$ cat src/rtl/cci_mpf_csr_event_counters_pkg.sv
// Shared definitions for the MPF CSR event counters: event count, vector type and bit mapping.
// Latency: none (definitions only); backpressure: n/a.
package cci_mpf_csrs_pkg;

  localparam int CCI_MPF_NUM_EVENTS = 11;

  typedef logic [CCI_MPF_NUM_EVENTS-1:0] t_cci_mpf_event_vec;

  localparam int VTP_4KB_HIT      = 0;
  localparam int VTP_4KB_MISS     = 1;
  localparam int VTP_2MB_HIT      = 2;
  localparam int VTP_2MB_MISS     = 3;
  localparam int VTP_PT_WALK_BUSY = 4;
  localparam int VTP_FAILED_XLATE = 5;
  localparam int VC_MAP_CHANGED   = 6;
  localparam int WRO_RR           = 7;
  localparam int WRO_RW           = 8;
  localparam int WRO_WR           = 9;
  localparam int WRO_WW           = 10;

  localparam int RD_DATA_W  = 64;
  localparam int RD_IDX_W   = 4;
  localparam int SAT_BIT    = 63;

endpackage

$ cat src/rtl/cci_mpf_csr_event_counters_if.sv
// Event wires from the MPF shims plus the CSR clear/freeze/read channel.
// Latency: none (wiring only); backpressure: none, reads are accepted every cycle.
interface cci_mpf_csr_event_counters_if;
  import cci_mpf_csrs_pkg::*;

  logic vtp_4kb_hit;
  logic vtp_4kb_miss;
  logic vtp_2mb_hit;
  logic vtp_2mb_miss;
  logic vtp_pt_walk_busy;
  logic vtp_failed_xlate;
  logic vc_map_changed;
  logic wro_rr;
  logic wro_rw;
  logic wro_wr;
  logic wro_ww;

  logic                  freeze;
  logic                  clr_en;
  t_cci_mpf_event_vec    clr_mask;
  logic                  rd_en;
  logic [RD_IDX_W-1:0]   rd_idx;
  logic                  rd_valid;
  logic [RD_DATA_W-1:0]  rd_data;
  t_cci_mpf_event_vec    sat_status;

  // Driven by the shims / CSR manager.
  modport master (
    output vtp_4kb_hit, vtp_4kb_miss, vtp_2mb_hit, vtp_2mb_miss,
           vtp_pt_walk_busy, vtp_failed_xlate, vc_map_changed,
           wro_rr, wro_rw, wro_wr, wro_ww,
           freeze, clr_en, clr_mask, rd_en, rd_idx,
    input  rd_valid, rd_data, sat_status
  );

  // Implemented by the counter block.
  modport slave (
    input  vtp_4kb_hit, vtp_4kb_miss, vtp_2mb_hit, vtp_2mb_miss,
           vtp_pt_walk_busy, vtp_failed_xlate, vc_map_changed,
           wro_rr, wro_rw, wro_wr, wro_ww,
           freeze, clr_en, clr_mask, rd_en, rd_idx,
    output rd_valid, rd_data, sat_status
  );

endinterface

$ cat src/rtl/cci_mpf_sat_counter.sv
// One saturating event counter with a sticky saturated flag; clear beats hold beats increment.
// Latency: count/sat update on the edge after inc/clr; backpressure: none.
module cci_mpf_sat_counter #(
  parameter int COUNTER_WIDTH = 48
) (
  input  logic                     clk,
  input  logic                     reset_n,
  input  logic                     inc,
  input  logic                     clr,
  input  logic                     hold,
  output logic [COUNTER_WIDTH-1:0] count,
  output logic                     sat
);

  logic [COUNTER_WIDTH-1:0] count_q, count_d;
  logic                     sat_q, sat_d;

  always_comb begin
    count_d = count_q;
    sat_d   = sat_q;
    if (clr) begin
      // A same-cycle increment is dropped, not carried into the fresh count.
      count_d = '0;
      sat_d   = 1'b0;
    end else if (hold) begin
      count_d = count_q;
    end else if (inc) begin
      if (&count_q) begin
        sat_d = 1'b1;
      end else begin
        count_d = count_q + 1'b1;
      end
    end
  end

  always_ff @(posedge clk) begin
    if (!reset_n) begin
      count_q <= '0;
      sat_q   <= 1'b0;
    end else begin
      count_q <= count_d;
      sat_q   <= sat_d;
    end
  end

  assign count = count_q;
  assign sat   = sat_q;

endmodule

$ cat src/rtl/cci_mpf_csr_event_counters.sv
// Stages MPF event pulses, accumulates them in saturating counters and serves indexed CSR reads.
// Latency: event to counter 2 edges, read request to response 1 cycle; backpressure: none.
module cci_mpf_csr_event_counters
  import cci_mpf_csrs_pkg::*;
#(
  parameter int NUM_EVENTS    = CCI_MPF_NUM_EVENTS,
  parameter int COUNTER_WIDTH = 48
) (
  input  logic                          clk,
  input  logic                          reset_n,
  cci_mpf_csr_event_counters_if.slave   csr
);

  t_cci_mpf_event_vec        evt_in;
  t_cci_mpf_event_vec        evt_q;
  t_cci_mpf_event_vec        sat_vec;
  logic [COUNTER_WIDTH-1:0]  cnt [NUM_EVENTS];

  logic                      rd_valid_q;
  logic [RD_DATA_W-1:0]      rd_data_q, rd_data_d;

  always_comb begin
    evt_in                   = '0;
    evt_in[VTP_4KB_HIT]      = csr.vtp_4kb_hit;
    evt_in[VTP_4KB_MISS]     = csr.vtp_4kb_miss;
    evt_in[VTP_2MB_HIT]      = csr.vtp_2mb_hit;
    evt_in[VTP_2MB_MISS]     = csr.vtp_2mb_miss;
    evt_in[VTP_PT_WALK_BUSY] = csr.vtp_pt_walk_busy;
    evt_in[VTP_FAILED_XLATE] = csr.vtp_failed_xlate;
    evt_in[VC_MAP_CHANGED]   = csr.vc_map_changed;
    evt_in[WRO_RR]           = csr.wro_rr;
    evt_in[WRO_RW]           = csr.wro_rw;
    evt_in[WRO_WR]           = csr.wro_wr;
    evt_in[WRO_WW]           = csr.wro_ww;
  end

  always_ff @(posedge clk) begin
    if (!reset_n) begin
      evt_q <= '0;
    end else begin
      evt_q <= evt_in;
    end
  end

  for (genvar g = 0; g < NUM_EVENTS; g++) begin : g_ctr
    cci_mpf_sat_counter #(
      .COUNTER_WIDTH (COUNTER_WIDTH)
    ) u_ctr (
      .clk     (clk),
      .reset_n (reset_n),
      .inc     (evt_q[g]),
      .clr     (csr.clr_en & csr.clr_mask[g]),
      .hold    (csr.freeze),
      .count   (cnt[g]),
      .sat     (sat_vec[g])
    );
  end

  // Read word is built from pre-edge counter state, so a same-cycle clear returns the old value.
  always_comb begin
    rd_data_d = rd_data_q;
    if (csr.rd_en) begin
      rd_data_d = '0;
      if (csr.rd_idx < RD_IDX_W'(NUM_EVENTS)) begin
        rd_data_d[COUNTER_WIDTH-1:0] = cnt[csr.rd_idx];
        rd_data_d[SAT_BIT]           = sat_vec[csr.rd_idx];
      end
    end
  end

  always_ff @(posedge clk) begin
    if (!reset_n) begin
      rd_valid_q <= 1'b0;
      rd_data_q  <= '0;
    end else begin
      rd_valid_q <= csr.rd_en;
      rd_data_q  <= rd_data_d;
    end
  end

  // A response due in the cycle reset asserts is suppressed rather than delivered.
  assign csr.rd_valid   = rd_valid_q & reset_n;
  assign csr.rd_data    = rd_data_q;
  assign csr.sat_status = sat_vec;

endmodule
$ cat src/flat_wrapper.sv
// flat-port wrapper written by rule: the top's interface ports become plain ports
module cci_mpf_csr_event_counters_flat import cci_mpf_csrs_pkg::*;
#(
  parameter int NUM_EVENTS    = CCI_MPF_NUM_EVENTS,
  parameter int COUNTER_WIDTH = 48
)
  (clk, reset_n, csr_vtp_4kb_hit, csr_vtp_4kb_miss, csr_vtp_2mb_hit, csr_vtp_2mb_miss, csr_vtp_pt_walk_busy, csr_vtp_failed_xlate, csr_vc_map_changed, csr_wro_rr, csr_wro_rw, csr_wro_wr, csr_wro_ww, csr_freeze, csr_clr_en, csr_clr_mask, csr_rd_en, csr_rd_idx, csr_rd_valid, csr_rd_data, csr_sat_status);
  cci_mpf_csr_event_counters_if csr_i ();
  input  logic clk;
  input  logic reset_n;
  input wire logic [$bits(csr_i.vtp_4kb_hit)-1:0] csr_vtp_4kb_hit;
  input wire logic [$bits(csr_i.vtp_4kb_miss)-1:0] csr_vtp_4kb_miss;
  input wire logic [$bits(csr_i.vtp_2mb_hit)-1:0] csr_vtp_2mb_hit;
  input wire logic [$bits(csr_i.vtp_2mb_miss)-1:0] csr_vtp_2mb_miss;
  input wire logic [$bits(csr_i.vtp_pt_walk_busy)-1:0] csr_vtp_pt_walk_busy;
  input wire logic [$bits(csr_i.vtp_failed_xlate)-1:0] csr_vtp_failed_xlate;
  input wire logic [$bits(csr_i.vc_map_changed)-1:0] csr_vc_map_changed;
  input wire logic [$bits(csr_i.wro_rr)-1:0] csr_wro_rr;
  input wire logic [$bits(csr_i.wro_rw)-1:0] csr_wro_rw;
  input wire logic [$bits(csr_i.wro_wr)-1:0] csr_wro_wr;
  input wire logic [$bits(csr_i.wro_ww)-1:0] csr_wro_ww;
  input wire logic [$bits(csr_i.freeze)-1:0] csr_freeze;
  input wire logic [$bits(csr_i.clr_en)-1:0] csr_clr_en;
  input wire logic [$bits(csr_i.clr_mask)-1:0] csr_clr_mask;
  input wire logic [$bits(csr_i.rd_en)-1:0] csr_rd_en;
  input wire logic [$bits(csr_i.rd_idx)-1:0] csr_rd_idx;
  output wire logic [$bits(csr_i.rd_valid)-1:0] csr_rd_valid;
  output wire logic [$bits(csr_i.rd_data)-1:0] csr_rd_data;
  output wire logic [$bits(csr_i.sat_status)-1:0] csr_sat_status;
  assign csr_i.vtp_4kb_hit = csr_vtp_4kb_hit;
  assign csr_i.vtp_4kb_miss = csr_vtp_4kb_miss;
  assign csr_i.vtp_2mb_hit = csr_vtp_2mb_hit;
  assign csr_i.vtp_2mb_miss = csr_vtp_2mb_miss;
  assign csr_i.vtp_pt_walk_busy = csr_vtp_pt_walk_busy;
  assign csr_i.vtp_failed_xlate = csr_vtp_failed_xlate;
  assign csr_i.vc_map_changed = csr_vc_map_changed;
  assign csr_i.wro_rr = csr_wro_rr;
  assign csr_i.wro_rw = csr_wro_rw;
  assign csr_i.wro_wr = csr_wro_wr;
  assign csr_i.wro_ww = csr_wro_ww;
  assign csr_i.freeze = csr_freeze;
  assign csr_i.clr_en = csr_clr_en;
  assign csr_i.clr_mask = csr_clr_mask;
  assign csr_i.rd_en = csr_rd_en;
  assign csr_i.rd_idx = csr_rd_idx;
  assign csr_rd_valid = csr_i.rd_valid;
  assign csr_rd_data = csr_i.rd_data;
  assign csr_sat_status = csr_i.sat_status;
  cci_mpf_csr_event_counters #(.NUM_EVENTS(NUM_EVENTS), .COUNTER_WIDTH(COUNTER_WIDTH)) u_core (.clk(clk), .reset_n(reset_n), .csr(csr_i));
endmodule
$ cat config.mk
export PLATFORM = ihp-sg13g2
export DESIGN_NAME = cci_mpf_csr_event_counters_flat
export DESIGN_NICKNAME = d
export VERILOG_FILES = /design/src/rtl/cci_mpf_csr_event_counters_pkg.sv /design/src/rtl/cci_mpf_csr_event_counters_if.sv /design/src/rtl/cci_mpf_sat_counter.sv /design/src/rtl/cci_mpf_csr_event_counters.sv /design/src/flat_wrapper.sv
export SDC_FILE = /design/constraint.sdc
export NUM_CORES = 2
export LEC_CHECK = 0
export BUFFER_PORTS_ARGS = -buffer_cell sg13g2_buf_2
export CAP_MARGIN = 20
export CORE_UTILIZATION = 40
export CTS_CLUSTER_SIZE = 8
export DETAILED_ROUTE_END_ITERATION = 10
export GPL_TIMING_DRIVEN = 0
export PLACE_DENSITY = 0.56
export REMOVE_ABC_BUFFERS = 1
export SLEW_MARGIN = 5
export SYNTH_ARGS = -nofsm -noshare
export SYNTH_HDL_FRONTEND = slang
export SYNTH_SLANG_ARGS = --single-unit
$ cat constraint.sdc
create_clock -name clk -period 4.8 [get_ports clk]
set_clock_uncertainty 0.15 [all_clocks]
set_input_delay 0.48 -clock clk [delete_from_list [all_inputs] [get_ports clk]]
set_output_delay 0.48 -clock clk [all_outputs]
set_load 0.01 [all_outputs]
# After elaboration in Yosys (flattened, before gate mapping)
# Cells that the tools add are included.
dict set report classes {
  addsub 11
  muxes 7
  n_bitwise 26
  magnitude_cmp 3
  reduce_logical 44
}
# op count
set op_table {}
lappend op_table {{$reduce_and 50->1} 11}
lappend op_table {{$add 48x1->48 const B} 11}
lappend op_table {{$reduce_and 48->1} 11}
lappend op_table {{$bmux 48 s4} 1}
lappend op_table {{$mux 48} 3}
lappend op_table {{$reduce_and 3->1} 11}
lappend op_table {{$reduce_or 2->1} 11}
lappend op_table {{$not 1->1} 13}
lappend op_table {{$and 1x1->1} 12}
lappend op_table {{$ge 5x5->1 const B} 1}
lappend op_table {{$lt 4x5->1 const B} 1}
lappend op_table {{$not 4->5} 1}
lappend op_table {{$bmux 1 s4} 1}
lappend op_table {{$lt 4x4->1 const B} 1}
lappend op_table {{$mux 1} 2}
dict set report word_totals {
  wordCells 116
  regBits 600
}

# Longest topological paths before layout
dict set report depth {
  ltp_word 5
  ltp_mapped 12
  mapped_depth_nobuf 6
}

# By module
# From an unflattened synthesis, not the netlist that was laid out.
dict set report unflattened {
  cells_unflattened 4404
  hier_area_um2 70692.6
}
# module area_each_um2 cells_per_inst instances
set modules_own_cells {}
lappend modules_own_cells {{cci_mpf_sat_counter (u_core.g_ctr[0].u_ctr ...)} 5087.6 319 10}
lappend modules_own_cells {cci_mpf_csr_event_counters 14453.5 885 1}
lappend modules_own_cells {{cci_mpf_sat_counter (u_core.g_ctr[9].u_ctr)} 5363.4 329 1}

# Worst setup path before layout
# OpenSTA, ideal clock, no wires.
dict set report synth_path {
  path_type {input to register}
  start {input csr_freeze}
  end {register u_core.g_ctr[4].u_ctr.count_q[33]}
  n_path_buf 5
  required_ns 4.532
  slack_ns 2.862
  arrival_time_ns 1.671
  cell_stages 11
  cell_sequence {buf_2 buf_8 nand2b_1 buf_2 nor4_2 buf_4 and4_1 and3_1 buf_2 nand3_1 mux2_1}
}
dict set report synth_via {
  elab_chain_len 2
}
# item line
set synth_rtl {}
lappend synth_rtl {{start, declared} flat_wrapper.sv:22} ;# input wire logic [$bits(csr_i.freeze)-1:0] csr_freeze;
lappend synth_rtl {{$not 1->1 (no line)} n/a}
lappend synth_rtl {{$reduce_and 3->1 (no line)} n/a}
lappend synth_rtl {{end signal, assigned} cci_mpf_sat_counter.sv:41} ;# count_q <= count_d;
lappend synth_rtl {{end, declared} cci_mpf_sat_counter.sv:15} ;# logic [COUNTER_WIDTH-1:0] count_q, count_d;
# Every way passes these cells.
# A chain may end at the register's enable or synchronous reset.

# Final worst setup path
dict set report layout_path {
  start {input reset_n}
  end {register u_core.g_ctr[3].u_ctr.count_q[39]}
}
dict set report layout_via {
  elab_chain_len 2
}
# item line
set layout_rtl {}
lappend layout_rtl {{start, declared} flat_wrapper.sv:10} ;# input logic reset_n;
lappend layout_rtl {{$not 1->1 (no line)} n/a}
lappend layout_rtl {{$reduce_or 2->1 (no line)} n/a}
lappend layout_rtl {{end signal, assigned} cci_mpf_sat_counter.sv:41}
lappend layout_rtl {{end, declared} cci_mpf_sat_counter.sv:15}
# Every way passes these cells.

==> results.sh <==
export IMPL_htreeDepth=4
export IMPL_start_util_pct=40.5
export IMPL_final_cell_mix="dfrbpq_1 (600), tiehi (600), nor2_1 (483)"
export IMPL_drive_gt1_share_pct=5.25
export IMPL_status="finished with violations"
export IMPL_firstDrtPassIters=5
export IMPL_period_share_pct=75.3
export IMPL_fin_util_pct=43.1
export IMPL_reg2reg_depth=7
export IMPL_worstPathMaxFanout=8
export IMPL_synth_xor_xnor_area_share_pct=6.96
export IMPL_fin_nets=4831
export IMPL_cp_required_ps=4880
export IMPL_worst_slew_pin_slew_ps=841
export IMPL_min_path_type="input port to register"
export IMPL_vias=31000
export IMPL_fmax_ghz=0.277
export IMPL_p_leak_nw=6520
export IMPL_tap_cells=0
export IMPL_num_rows=110
export IMPL_wl_per_cell_um=35.5
export IMPL_core_area_mm2=0.175
export IMPL_port_buffers=91
export IMPL_clockBufferDepth=3
export IMPL_postRouteAntennaNets=0
export IMPL_yosysSeqAreaShare_pct=41.6
export IMPL_fin_cells=4803
export IMPL_cts_tree="done"
export IMPL_cts_setup_buffers=0
export IMPL_grt_util_all_layers_pct=10.5
export IMPL_fin_area_mm2=0.0752
export IMPL_post_place_ws_ps=738
export IMPL_die_x_um=456
export IMPL_dp_cells=4706
export IMPL_hold_viol_final=0
export IMPL_clock_latency_ps=360
export IMPL_failed_checks="max-fanout violations"
export IMPL_syn_area_mm2=0.0707
export IMPL_place_area_mm2=0.0708
export IMPL_end_kind="register"
export IMPL_synth_top_cell_area_share_pct=41.6
export IMPL_synth_compound_area_share_pct=8.33
export IMPL_peakVddDrop_uv=4270
export IMPL_pwr_share_seq_pct=57.7
export IMPL_cts_hold_buffers_added=0
export IMPL_maxSlewHeadroom_pct=66.5
export IMPL_drv_cap=0
export IMPL_power_density_mw_per_mm2=157
export IMPL_rsz0062_at_grt="no"
export IMPL_cts_buffers=92
export IMPL_grt_pass1_wl_um=245000
export IMPL_dp_hpwl_um=139000
export IMPL_n_antenna_cell=0
export IMPL_overflow=0
export IMPL_intPower_mw=9.90
export IMPL_period_minus_slack_ps=3610
export IMPL_die_h_um=456
export IMPL_cp_start_kind="input port"
export IMPL_syn_to_final_growth_pct=6.30
export IMPL_drc_errors=0
export IMPL_grt_pass1_vias=30200
export IMPL_drt_iter0_drc=2183
export IMPL_synth_simple_gate_area_share_pct=24.2
export IMPL_ys_top_cells_by_area="dfrbpq_1 (42%), mux4_1 (5.3%), buf_1 (5.2%)"
export IMPL_p_comb_share_pct=3.7
export IMPL_p_sw_mw=1.91
export IMPL_whs_ps=127
export IMPL_power_share_clock_pct=38.6
export IMPL_synth_seq_cells=600
export IMPL_synth_mux_area_share_pct=7.23
export IMPL_drv_fanout=1
export IMPL_cts_sink_count=600
export IMPL_synth_comb_area_leader="simple AND/OR/NAND/NOR gates"
export IMPL_power_total_mw=11.8
export IMPL_grt_max_degree=17
export IMPL_io_pins=107
export IMPL_ys_types=39
export IMPL_synth_area_leader_cell="dfrbpq_1"
export IMPL_maxSlewViolCount=0
export IMPL_synthCells=4542
export IMPL_whs_path_depth=2
export IMPL_critical_path_class="input port to register"
export IMPL_antenna_found_initial=7
export IMPL_place_congestion=0.477
export IMPL_switching_share_pct=16.2
export IMPL_wirelength_um=171000
export IMPL_setup_violations=0
export IMPL_critPathArrivalTime_ps=3700
export IMPL_post_cts_resized=0
export IMPL_worst_slack_ps=1190
export IMPL_avgSynthCellArea_um2=15.6
export IMPL_die_area_mm2=0.208
export IMPL_fillers=10500
export IMPL_setup_tns_ps=0
export IMPL_yosysWarnings=1
export IMPL_cts_clk_slew_worst_paths_ps=20
export IMPL_root_buffer="buf_16"
export IMPL_via_per_inst=6.45
## logic make-up after synthesis
group,count (synthesis)
DFF,600
AOI/OAI and AO/OA,622
and+or+nand+nor,1810
xor gates and xnor gates,339
muxes,174
buffers and inverters,995
other,2
## worst paths after layout
kind	from	to	slack, ps
setup reg to reg	u_core.g_ctr[3].u_ctr.count[1]	u_core.g_ctr[3].u_ctr.count[41]	2170
setup / recovery	reset_n	u_core.g_ctr[3].u_ctr.count[39]	1190
hold reg to reg	u_core.g_ctr[0].u_ctr.count[35]	u_core.g_ctr[0].u_ctr.count[35]	150
hold / removal	csr_wro_rw	u_core.evt_q[8]	130
## power groups by stage
| stage | Sequential (mW) | Clock (mW) | Combinational, mW |
|---|---|---|---|
| 3_5_place_dp | 6.88 | 0 | 0.438 |
| 4_1_cts | 6.82 | 4.58 | 0.438 |
| 3_3_place_gp | 6.87 | 0 | 0.442 |
| 2_1_floorplan | 6.87 | 0 | 0.207 |
| 5_1_grt | 6.82 | 4.78 | 0.484 |
| 6_report | 6.82 | 4.56 | 0.441 |
## state kept, by name, indices dropped and copies added (netlist names)
name,cells
u_core.csr.rd_data,49
u_core.evt_q,11
u_core.g_ctr.u_ctr.count,528
u_core.g_ctr.u_ctr.sat,11
u_core.rd_valid_q,1
## per-layer routing
| metal | up-vias | global-route usage (%) | wire length (um) |
|---|---|---|---|
| Metal1 | 15700 | - | - |
| Metal4 | 13 | 0.260 | 6990 |
| Metal2 | 14500 | 25.0 | 85600 |
| Metal5 | - | 0 | 109 |
| Metal3 | 876 | 17.3 | 77900 |
## cell usage after synthesis, drive strengths merged
| library cell | number |
|---|---|
| nand4 | 140 |
| and3 | 47 |
| a22oi | 50 |
| a21o | 24 |
| mux4 | 98 |
| nand3b | 15 |
| nor2 | 486 |
| inv | 133 |
| tiehi | 1 |
| a21oi | 267 |
| mux2 | 76 |
| o21ai | 276 |
| dfrbpq | 600 |
| nand3 | 194 |
| nor4 | 134 |
| a221oi | 5 |
| nor2b | 57 |
| buf | 862 |
| or4 | 18 |
| nor3 | 164 |
| nand2b | 29 |
| and2 | 116 |
| and4 | 65 |
| or3 | 94 |
| tielo | 1 |
| xor2 | 99 |
| nand2 | 227 |
| xnor2 | 240 |
| or2 | 24 |
## final cells by class
type	count	area [um^2]	share of cell area [%]
Multi-Input combinational cell	2945	33100	44.0
Sequential cell	600	29400	39.1
Inverter	133	724	0.963
Clock buffer	97	4400	5.85
Tie cell	615	4460	5.94
Timing Repair Buffer	413	3160	4.21
## worst max-delay path, cell delays in order
cell and delay [ps]:
buf_2 60, buf_1 260, buf_1 250, buf_1 200, inv_1 250, buf_1 410, buf_1 400, a21o_1 220
buf_1 240, buf_1 290, buf_1 240, buf_1 210, nor2_1 70, mux2_1 120
Power figures use the tool's default switching activity.
